<file path="config.mk">
export PLATFORM = asap7
export DESIGN_NAME = reg_bank_shadow
export DESIGN_NICKNAME = d
export VERILOG_FILES = /design/src/rtl/reg_bank_shadow.sv
export SDC_FILE = /design/constraint.sdc
export NUM_CORES = 1
export LEC_CHECK = 0
export BUFFER_PORTS_ARGS = -buffer_cell BUFx2_ASAP7_75t_R
export CAP_MARGIN = 30
export CORE_UTILIZATION = 44
export CORNER = BC
export CTS_BUF_LIST = BUFx2_ASAP7_75t_R
export DETAILED_ROUTE_END_ITERATION = 12
export PLACE_DENSITY = 0.7
export SETUP_SLACK_MARGIN = 5.0
export SLEW_MARGIN = 25
export SYNTH_ARGS = -nofsm -noshare
export SYNTH_HDL_FRONTEND = slang
export SYNTH_SLANG_ARGS = --single-unit
export TNS_END_PERCENT = 10
</file>
<file path="constraint.sdc">
# times in ps, capacitances in fF
create_clock -name clk -period 145 [get_ports clk]
set_input_delay 7.25 -clock clk [delete_from_list [all_inputs] [get_ports clk]]
set_output_delay 7.25 -clock clk [all_outputs]
set_load 0.5 [all_outputs]
</file>
<file path="src/rtl/reg_bank_shadow.sv">
// Shadowed register bank: per-channel staging registers that are atomically
// transferred to the active outputs on a commit, with a dirty mask and commit counter.

module reg_bank_shadow_lane #(
  parameter int               WIDTH     = 8,
  parameter logic [WIDTH-1:0] RESET_VAL = '0
) (
  input  logic             clk,
  input  logic             rst,
  input  logic             wr_en,
  input  logic [WIDTH-1:0] wr_data,
  input  logic             apply,
  input  logic             clr,
  output logic [WIDTH-1:0] q,
  output logic             dirty
);
  logic [WIDTH-1:0] stage;

  // On a commit with a simultaneous write, the pre-write staging value is
  // committed and the fresh write stays pending (dirty remains set).
  always_ff @(posedge clk) begin
    if (rst) begin
      stage <= RESET_VAL;
      q     <= RESET_VAL;
      dirty <= 1'b0;
    end else if (clr) begin
      stage <= RESET_VAL;
      dirty <= 1'b0;
    end else begin
      if (apply && dirty) q <= stage;
      if (wr_en) begin
        stage <= wr_data;
        dirty <= 1'b1;
      end else if (apply) begin
        dirty <= 1'b0;
      end
    end
  end
endmodule

module reg_bank_shadow #(
  parameter int               WIDTH     = 8,
  parameter int               CHANNELS  = 3,
  parameter logic [WIDTH-1:0] RESET_VAL = '0,
  parameter int               CNT_W     = 8
) (
  input  logic                      clk,
  input  logic                      rst,
  input  logic [CHANNELS-1:0]       wr_en,
  input  logic [CHANNELS*WIDTH-1:0] wr_data,
  input  logic                      commit,
  input  logic                      clr,
  output logic [CHANNELS*WIDTH-1:0] q,
  output logic [CHANNELS-1:0]       dirty,
  output logic                      commit_done,
  output logic [CNT_W-1:0]          upd_cnt
);
  logic apply;

  // A commit only counts when something is pending and no clear is requested.
  assign apply = commit && !clr && (|dirty);

  for (genvar i = 0; i < CHANNELS; i++) begin : g_lane
    reg_bank_shadow_lane #(
      .WIDTH     (WIDTH),
      .RESET_VAL (RESET_VAL)
    ) u_lane (
      .clk     (clk),
      .rst     (rst),
      .wr_en   (wr_en[i]),
      .wr_data (wr_data[i*WIDTH +: WIDTH]),
      .apply   (apply),
      .clr     (clr),
      .q       (q[i*WIDTH +: WIDTH]),
      .dirty   (dirty[i])
    );
  end

  always_ff @(posedge clk) begin
    if (rst) begin
      commit_done <= 1'b0;
      upd_cnt     <= '0;
    end else begin
      commit_done <= apply;
      if (apply) upd_cnt <= upd_cnt + CNT_W'(1);
    end
  end
endmodule

</file>
<file path="asap7_excerpts/config.mk">
# From asap7/config.mk (excerpt)
# A value set with ?= is a default, which the design's own settings replace.
export DONT_USE_CELLS          = *x1p*_ASAP7* *xp*_ASAP7*
export DONT_USE_CELLS          += SDF* ICG*
export MIN_ROUTING_LAYER       ?= M2
export MIN_CLK_ROUTING_LAYER   ?= M4
export MAX_ROUTING_LAYER       ?= M7
</file>
<file path="asap7_excerpts/tech.lef">
# From asap7/lef/asap7_tech_1x_201209.lef (excerpt)
LAYER M1
  TYPE ROUTING ;
  DIRECTION VERTICAL ;
  PITCH 0.036 ;
  WIDTH 0.018 ;
END M1
LAYER M2
  TYPE ROUTING ;
  DIRECTION HORIZONTAL ;
  WIDTH 0.018 ;
  PITCH 0.045 0.036 ;
END M2
LAYER M3
  TYPE ROUTING ;
  DIRECTION VERTICAL ;
  PITCH 0.036 ;
  WIDTH 0.018 ;
END M3
LAYER M4
  TYPE ROUTING ;
  DIRECTION HORIZONTAL ;
  PITCH 0.048 ;
  WIDTH 0.024 ;
END M4
LAYER M5
  TYPE ROUTING ;
  DIRECTION VERTICAL ;
  PITCH 0.048 ;
  WIDTH 0.024 ;
END M5
LAYER M6
  TYPE ROUTING ;
  DIRECTION HORIZONTAL ;
  PITCH 0.064 ;
  WIDTH 0.032 ;
END M6
LAYER M7
  TYPE ROUTING ;
  DIRECTION VERTICAL ;
  PITCH 0.064 ;
  WIDTH 0.032 ;
  TYPE ROUTING ;
  DIRECTION VERTICAL ;
END M7
# From asap7/lef/asap7sc7p5t_28_R_1x_220121a.lef (excerpt)
SITE asap7sc7p5t
  CLASS CORE ;
  SIZE 0.054 BY 0.270 ;
END asap7sc7p5t
</file>
<file path="asap7_excerpts/setRC.tcl">
# From asap7/setRC.tcl (excerpt)
# kohm/um and fF/um, for estimates until the routed wires are extracted.
set_layer_rc -layer M2 -resistance 4.62311E-02 -capacitance 1.84542E-01
set_layer_rc -layer M3 -resistance 3.63251E-02 -capacitance 1.53955E-01
set_layer_rc -layer M4 -resistance 2.03083E-02 -capacitance 1.89434E-01
set_layer_rc -layer M5 -resistance 1.93005E-02 -capacitance 1.71593E-01
set_layer_rc -layer M6 -resistance 1.18619E-02 -capacitance 1.76146E-01
set_layer_rc -layer M7 -resistance 1.25311E-02 -capacitance 1.47030E-01
set_wire_rc -signal -resistance 3.23151E-02 -capacitance 1.73323E-01
set_wire_rc -clock -resistance 5.13971E-02 -capacitance 1.44549E-01
</file>
<file path="asap7_excerpts/cells.lib">
/* Parts of the Liberty data used for synthesis and timing (excerpt, values as in the source).
   Cells: for some kinds of gate, the type with the most instances after synthesis. It also covers
   part of the worst setup path after synthesis. Some of that path's arcs have their delay table,
   with only the index points near the path's slews and loads. The other tables are samples, cut to
   their first index points. Units and nominal conditions, the same in each file, are given once.
   Everything else is left out. */
/* asap7/lib/NLDM/asap7sc7p5t_INVBUF_RVT_FF_nldm_220122.lib.gz */
library (asap7sc7p5t_INVBUF_RVT_FF_nldm_211120) {
  delay_model : table_lookup;
  capacitive_load_unit (1,ff);
  leakage_power_unit : "1pW";
  time_unit : "1ps";
  voltage_unit : "1V";
  input_threshold_pct_fall : 50;
  input_threshold_pct_rise : 50;
  nom_temperature : 0;
  nom_voltage : 0.77;
  output_threshold_pct_fall : 50;
  output_threshold_pct_rise : 50;
  slew_lower_threshold_pct_fall : 10;
  slew_lower_threshold_pct_rise : 10;
  slew_upper_threshold_pct_fall : 90;
  slew_upper_threshold_pct_rise : 90;
  operating_conditions (PVT_0P77V_0C) {
    process : 1;
    temperature : 0;
    voltage : 0.77;
  }
  lu_table_template (delay_template_7x7_x1) {
    variable_1 : input_net_transition;
    variable_2 : total_output_net_capacitance;
  }
  cell (BUFx6f_ASAP7_75t_R) {
    area : 0.1458;
    pin (Y) {
      direction : output;
      function : "A";
      timing () {
        related_pin : "A";
        timing_sense : positive_unate;
        timing_type : combinational;
        cell_fall (delay_template_7x7_x1) {
          index_1 ("20, 40");
          index_2 ("5.76, 11.52");
          values ( \
            "18.0847, 20.795", \
            "22.59, 25.426" \
          );
        }
      }
    }
    pin (A) {
      direction : input;
      capacitance : 1.33316;
    }
  }
}
/* asap7/lib/NLDM/asap7sc7p5t_OA_RVT_FF_nldm_211120.lib.gz */
library (asap7sc7p5t_OA_RVT_FF_nldm_211120) {
  power_lut_template (power_template_7x7_x1) {
    variable_1 : input_transition_time;
    variable_2 : total_output_net_capacitance;
  }
  cell (OA211x2_ASAP7_75t_R) {
    area : 0.11664;
    leakage_power () {
      value : 109.87;
    }
    pin (Y) {
      direction : output;
      function : "(A1 * B * C) + (A2 * B * C)";
      internal_power () {
        related_pin : "C";
        when : "(!A1 * A2 * B)";
        rise_power (power_template_7x7_x1) {
          index_1 ("5, 10, 20");
          index_2 ("1.44, 2.88, 5.76");
          values ( \
            "0.241871, 0.248194, 0.257926", \
            "0.239628, 0.245737, 0.255553", \
            "0.236844, 0.242005, 0.245015" \
          );
        }
      }
    }
    pin (A1) {
      direction : input;
      capacitance : 0.541166;
    }
    pin (A2) {
      direction : input;
      capacitance : 0.570419;
    }
    pin (B) {
      direction : input;
      capacitance : 0.437017;
    }
    pin (C) {
      direction : input;
      capacitance : 0.447261;
    }
  }
}
/* asap7/lib/NLDM/asap7sc7p5t_SIMPLE_RVT_FF_nldm_211120.lib.gz */
library (asap7sc7p5t_SIMPLE_RVT_FF_nldm_250407) {
  lu_table_template (delay_template_7x7) {
    variable_1 : input_net_transition;
    variable_2 : total_output_net_capacitance;
  }
  cell (AND3x1_ASAP7_75t_R) {
    area : 0.08748;
    pin (Y) {
      direction : output;
      function : "(A * B * C)";
      timing () {
        related_pin : "C";
        timing_sense : positive_unate;
        timing_type : combinational;
        cell_fall (delay_template_7x7) {
          index_1 ("10, 20");
          index_2 ("0.72, 1.44, 2.88");
          values ( \
            "13.1027, 15.0537, 18.5917", \
            "15.9746, 17.9579, 21.5274" \
          );
        }
      }
    }
    pin (A) {
      direction : input;
      capacitance : 0.653322;
    }
    pin (B) {
      direction : input;
      capacitance : 0.612447;
    }
    pin (C) {
      direction : input;
      capacitance : 0.645417;
    }
  }
  cell (NAND2x1_ASAP7_75t_R) {
    area : 0.08748;
    cell_leakage_power : 73.0228;
    leakage_power () {
      value : 73.0228;
    }
    pin (Y) {
      direction : output;
      function : "(!A) + (!B)";
      timing () {
        related_pin : "B";
        timing_sense : negative_unate;
        timing_type : combinational;
        cell_rise (delay_template_7x7) {
          index_1 ("10, 20");
          index_2 ("0.72, 1.44");
          values ( \
            "7.80387, 9.91639", \
            "10.0462, 12.84" \
          );
        }
      }
    }
    pin (A) {
      direction : input;
      capacitance : 1.07898;
    }
    pin (B) {
      direction : input;
      capacitance : 1.08055;
    }
  }
  cell (OR4x1_ASAP7_75t_R) {
    area : 0.10206;
    pin (Y) {
      direction : output;
      function : "(A) + (B) + (C) + (D)";
      timing () {
        related_pin : "C";
        timing_sense : positive_unate;
        timing_type : combinational;
        cell_fall (delay_template_7x7) {
          index_1 ("10, 20");
          index_2 ("0.72, 1.44, 2.88");
          values ( \
            "25.9044, 28.7735, 33.4832", \
            "27.6714, 30.5369, 35.2469" \
          );
        }
      }
    }
    pin (A) {
      direction : input;
      capacitance : 0.65693;
    }
    pin (B) {
      direction : input;
      capacitance : 0.613645;
    }
    pin (C) {
      direction : input;
      capacitance : 0.612334;
    }
    pin (D) {
      direction : input;
      capacitance : 0.630443;
    }
  }
  cell (OR5x1_ASAP7_75t_R) {
    area : 0.11664;
    pin (Y) {
      direction : output;
      function : "(A) + (B) + (C) + (D) + (E)";
      timing () {
        related_pin : "E";
        timing_sense : positive_unate;
        timing_type : combinational;
        cell_fall (delay_template_7x7) {
          index_1 ("5, 10");
          index_2 ("1.44, 2.88, 5.76");
          values ( \
            "34.6834, 39.835, 48.3359", \
            "35.5111, 40.6736, 49.1681" \
          );
        }
      }
    }
    pin (A) {
      direction : input;
      capacitance : 0.56734;
    }
    pin (B) {
      direction : input;
      capacitance : 0.522478;
    }
    pin (C) {
      direction : input;
      capacitance : 0.520474;
    }
    pin (D) {
      direction : input;
      capacitance : 0.52088;
    }
    pin (E) {
      direction : input;
      capacitance : 0.561649;
    }
  }
}
/* asap7/lib/NLDM/asap7sc7p5t_SEQ_RVT_FF_nldm_220123.lib */
library (asap7sc7p5t_SEQ_RVT_FF_nldm_220123) {
  lu_table_template (delay_template_7x7) {
    variable_1 : input_net_transition;
    variable_2 : total_output_net_capacitance;
  }
  power_lut_template (passive_power_template_7x1) {
    variable_1 : input_transition_time;
  }
  cell (DFFHQNx1_ASAP7_75t_R) {
    area : 0.2916;
    leakage_power () {
      value : 150.698;
    }
    pin (QN) {
      direction : output;
      function : "IQN";
      timing () {
        related_pin : "CLK";
        timing_sense : non_unate;
        timing_type : rising_edge;
        cell_fall (delay_template_7x7) {
          index_1 ("5, 10, 20");
          index_2 ("0.72, 1.44");
          values ( \
            "32.221, 35.789", \
            "33.746, 37.3171", \
            "36.461, 40.0331" \
          );
        }
      }
    }
    pin (CLK) {
      direction : input;
      capacitance : 0.52201;
      internal_power () {
        when : "(!D * !QN)";
        fall_power (passive_power_template_7x1) {
          index_1 ("5, 10, 20");
          values ( \
            "0.729938, 0.724046, 0.718802" \
          );
        }
      }
    }
    pin (D) {
      direction : input;
      capacitance : 0.62135;
    }
    ff (IQN,IQNN) {
      clocked_on : "CLK";
      next_state : "!D";
    }
  }
}
</file>
# Yosys cells after proc, flatten, opt, wreduce, memory -nomap -nowiden
# Index checks and enable logic that the tools add are counted.
# word_totals
word_cells,31
out_inout_bits,36
ff_bits,60
# op_classes
bitwise_logic,1
n_reduce_logical,14
muxes,4
n_addsub,1
# ops
operator,n
$add A8 B1 Y8 const B,1
$reduce_and A2 Y1,3
$reduce_bool A2 Y1,3
$logic_and A1 B1 Y1,5
$mux W1,4
$reduce_or A3 Y1,1
$reduce_or A2 Y1,1
$logic_not A1 Y1,1
$not A1 Y1,1

# Logic depth before layout (Yosys ltp)
# depth
word_depth,5
depth_mapped,6
depth_no_buf,4

# By module
# Synthesis repeated with hierarchy kept, for this count alone.
# hier_totals
cells_unflattened,258
hier_area_um2,37.631
# modules_own_cells
module,n_inst,seq_area_each_um2,area_each_um2,cells_each
reg_bank_shadow_lane,3,4.957,10.323,69
reg_bank_shadow,1,2.624,6.663,51

# Worst setup path after synthesis
# OpenSTA, ideal clock, no wires.
# synth_timing
kind,register to register
startpoint,register g_lane[2].u_lane.dirty
endpoint,register upd_cnt[7]
path_stages_with_launch,6
t_arrival_ps,145.8
n_path_buf,1
required_time_ps,129.6
setup_slack_ps,-16.3
setup_ps,15.4
path_cell_list,DFFHQNx1 AND3x1 OR5x1 BUFx6f OR4x1 NAND2x1
# synth_between
elab_chain_cells,2
# synth_rtl
item,line_no,text
"start, declared",15,output logic dirty
"start signal, assigned",25,dirty <= 1'b0;
"start signal, assigned",28,dirty <= 1'b0;
"start signal, assigned",33,dirty <= 1'b1;
$reduce_or A3 Y1,61,assign apply = commit && !clr && (|dirty);
$logic_and A1 B1 Y1,61,
"end signal, assigned",85,if (apply) upd_cnt <= upd_cnt + CNT_W'(1);
"end, declared",56,output logic [CNT_W-1:0] upd_cnt
# Every way passes these cells.
# A chain may end at the register's enable or synchronous reset.

# Worst setup path in the final report
# Ends and elaborated chain as after synthesis.

# Cells and area after synthesis, for the excerpt's cell types
# synth_cell_usage
cell,n,area_um2
DFFHQNx1,60,17.496
OA211x2,51,5.949
NAND2x1,49,4.287
AND3x1,5,0.437
OR4x1,2,0.204
BUFx6f,1,0.146
OR5x1,1,0.117
other types (12),85,5.817
total,254,34.453

# Slew, load and delay along the worst setup path after synthesis
# OpenSTA, ideal clock, no wires.
# synth_path_start
kind,register to register
launch_clock_arrival_ps,0.0
# synth_arcs
cell,arc,edges,in_slew_ps,load_fF,arc_delay_ps
DFFHQNx1,CLK->QN,rise->fall,0.0,1.32,33.7
AND3x1,C->Y,fall->fall,16.6,1.21,16.3
OR5x1,E->Y,fall->fall,8.6,2.89,40.5
BUFx6f,A->Y,fall->fall,22.7,8.44,20.0
OR4x1,C->Y,fall->fall,11.0,1.08,27.5
NAND2x1,B->Y,fall->rise,11.8,0.62,7.9
# synth_path_end
t_arrival_ps,145.8
required_time_ps,129.6
setup_slack_ps,-16.3

==> results.md <==
- CTS max path bufs: 2
- #FFs+latches synth: 60
- Setup CP Type: register to register
- RSZ-0062 raised after global routing: true
- Diode count: 0
- Site Rows: 32
- Syn Nets: 285
- Crit path from: g_lane[2].u_lane.dirty
- Total Nets Final: 423
- Clock Pin Slew Worst Setup and Hold Paths: 24 ps
- Final worst setup slack: -7.17 ps
- Initial core utilization: 45.3%
- Mapped Area: 34.5 sq um
- Int Power: 0.828 mW
- Compound-cell area share of the yosys netlist: 20.4%
- Die Y: 10.8 um
- Slew Limit Fails: 0
- Fraction of the mapped netlist area in adder cells: 0%
- 1st-pass router iterations: 3
- Routability cong.: 0.521
- Mapped Avg Cell Area: 0.136 sq um
- I/O Buffers: 66
- Post-route DRC: 0
- Crit path to: upd_cnt[7]
- Io pins: 67
- Reg2reg end: upd_cnt[7]
- Num CTS Buffers: 9
- Critical path capture point type: register
- Worst r2r path cells: 5
- Hold Vio Cnt, Final: 0
- Vias per cell: 5.71
- YS warnings: 1
- Worst skew pair latency: 45 ps
- Largest vdd supply drop: 0.00560 V
- Clock power share: 29.6%
- Place WS: -16.2 ps
- DR WL/cell: 1.39 um
- Data required, critical path: 182 ps
- Switching power: 0.304 mW
- Die Wd: 10.8 um
- Fin crit share: 105%
- Routed WL: 639 um
- Register area share after synthesis: 50.8%
- Final Power: 1.13 mW
- Seq pwr share: 57.9%
- Sw Ratio: 26.9%
- CTS tree: built
- Startpoint types: register
- Number of max-cap violations: 0
- Detailed placer's ending HPWL: 446 um
- Post-synthesis xor/xnor area fraction: 0.931%
- Core footprint: 76.0 sq um
- DR iter-0 viols: 92
- Clock period minus worst slack: 152 ps
- Worst R2R Setup Slack: -7 ps
- Cells after synthesis: 254
- Postcts setup bufs: 0
- Distinct cells, synth: 19
- Worst Clk Skew: 3.72 ps
- Comb pwr share: 12.5%
- Layout overhead on the synthesized area: 36.4%
- Vias in the first global route: 2,610
- Final ANT Viol Nets: 0
- Simple-gate share of the synthesized area: 18.1%
- F_max: 6570 MHz
- Gr usage total: 6.98%
- Reg-to-Reg Start: g_lane[2].u_lane.dirty
- Largest family of logic cells by synthesized area: compound AO/OA/AOI/OAI gates
- DIE AREA: 118 sq um
- Endpoints failing setup: 4
- Largest net degree at the start of global routing: 20
- Fin cells: 460
- Max H-tree Level: 3
- Pwr dens: 24,100 mW/mm^2
- First-pass GRT wire length: 1.07 mm
- Worst Hold Class: input pin to register
- Worst-Margin Slew: 93.6 ps
- Proportion of layout cells with a drive suffix above 1: 56.3%
- Pleak: 31.4 nW
- Data arrival, critical path: 189 ps
- Max Fanout on Critical Path: 6
- Placed cells: 382
- Failing checks: negative setup slack
- Vias: 2,625
- Gr ovfl total: 0
- Outcome: finished with violations
- Clock root buffer: BUFx2
- TritonCTS Sinks: 60
- Max_slew headroom: 70.7%
-- per-stage QoR --
stage	util (%)	hold WS (ps)	cell area, sq um	TNS [ps]
final	61.8	3.74	47.0	-11.5
after floorplan	-	18.0	34.5	-40.4
after global routing	61.8	0.419	47.0	-30.4
after detailed placement	54.3	23.6	41.3	-64.5
after global placement	54.3	22.3	41.3	-52.8
after CTS	61.5	1.96	46.7	-12.5
-- layout make-up --
type                            instances  area [sq um]
Clock buffer                            9         0.656
Timing Repair Buffer                  146          11.1
Multi-Input combinational cell        133          13.6
Sequential cell                        60          17.5
Fill cell                             390          29.1
Clock inverter                          6         0.408
Inverter                               42          1.85
Tap cell                               64          1.87
-- cell usage in the layout (no fill, tap or decap) --
cell,count
BUFx3,13
OR5x1,1
BUFx2,138
OA211x2,51
XNOR2x2,2
INVx1,41
OR2x2,2
OAI21x1,6
INVx4,2
NAND2x1,49
BUFx6f,4
INVx2,5
AOI21x1,1
DFFHQNx1,60
OR4x1,2
AND2x2,5
NOR2x1,3
OR3x4,1
AND3x1,5
AO21x1,3
OR3x1,2
-- registers in the layout (all words and copies together), names as in the netlist --
register             cells
upd_cnt                  8
g_lane.u_lane.dirty      3
g_lane.u_lane.q         24
commit_done              1
g_lane.u_lane.stage     24
-- critical path, stage by stage, from the launching register on --
cell      delay, ps
DFFHQNx1         40
AND3x1           17
OR5x1            32
BUFx3            21
OR4x1            26
NAND2x1           8
-- synthesized netlist by cell type --
cell | count | area share [%]
DFFHQNx1 | 60 | 51
OA211x2 | 51 | 17
NAND2x1 | 49 | 12
INVx1 | 42 | 5.3
BUFx2 | 12 | 2.5
BUFx3 | 6 | 1.5
OAI21x1 | 6 | 2.0
AND2x2 | 5 | 1.3
AND3x1 | 5 | 1.3
AO21x1 | 3 | 0.76
NOR2x1 | 3 | 0.76
OR2x2 | 2 | 0.51
OR3x1 | 2 | 0.51
OR4x1 | 2 | 0.59
XNOR2x2 | 2 | 0.93
AOI21x1 | 1 | 0.34
BUFx6f | 1 | 0.42
OR3x4 | 1 | 0.38
OR5x1 | 1 | 0.34
-- kinds of logic after synthesis --
logic type | count (synthesis)
XOR/XNOR | 2
flip-flops | 60
AO/OA/AOI/OAI | 61
AND/OR/NAND/NOR | 70
buffers and inverters | 61
-- power groups by stage --
stage | registers (mW) | clock network [mW] | logic, mW
final | 0.655 | 0.335 | 0.142
after global routing | 0.656 | 0.359 | 0.149
after CTS | 0.655 | 0.336 | 0.140
after detailed placement | 0.680 | 0 | 0.105
after global placement | 0.680 | 0 | 0.105
after floorplan | 0.679 | 0 | 0.0703
-- what timing repair did --
item	4_1_cts	5_1_grt
hold endpoints to repair	30	3
hold buffers	60	3
pin swaps	3	0
endpoints found under the setup margin	6	8
gates resized for setup	0	1
-- worst min path at each step --
stage,from,end,slack (ps),depth (start not counted)
final,wr_data[1],g_lane[0].u_lane.stage[1],4,4
after global routing,wr_data[21],g_lane[2].u_lane.stage[5],0.4,4
after CTS,wr_data[16],g_lane[2].u_lane.stage[0],2,4
after detailed placement,rst,upd_cnt[4],24,2
after global placement,rst,upd_cnt[4],22,2
after floorplan,wr_data[0],g_lane[0].u_lane.stage[0],18,1
-- routing by layer --
layer	vias up	GRT usage, %	routed length [um]	part of all wire [%]
M7	-	0	0	0
M6	0	0	0	0
M5	0	4.03	44	6.9
M4	41	3.84	56	8.8
M3	139	13.0	295	46
M2	1339	13.7	243	38
M1	1106	-	-	-
Note: power is estimated with default switching activity, not from simulation.
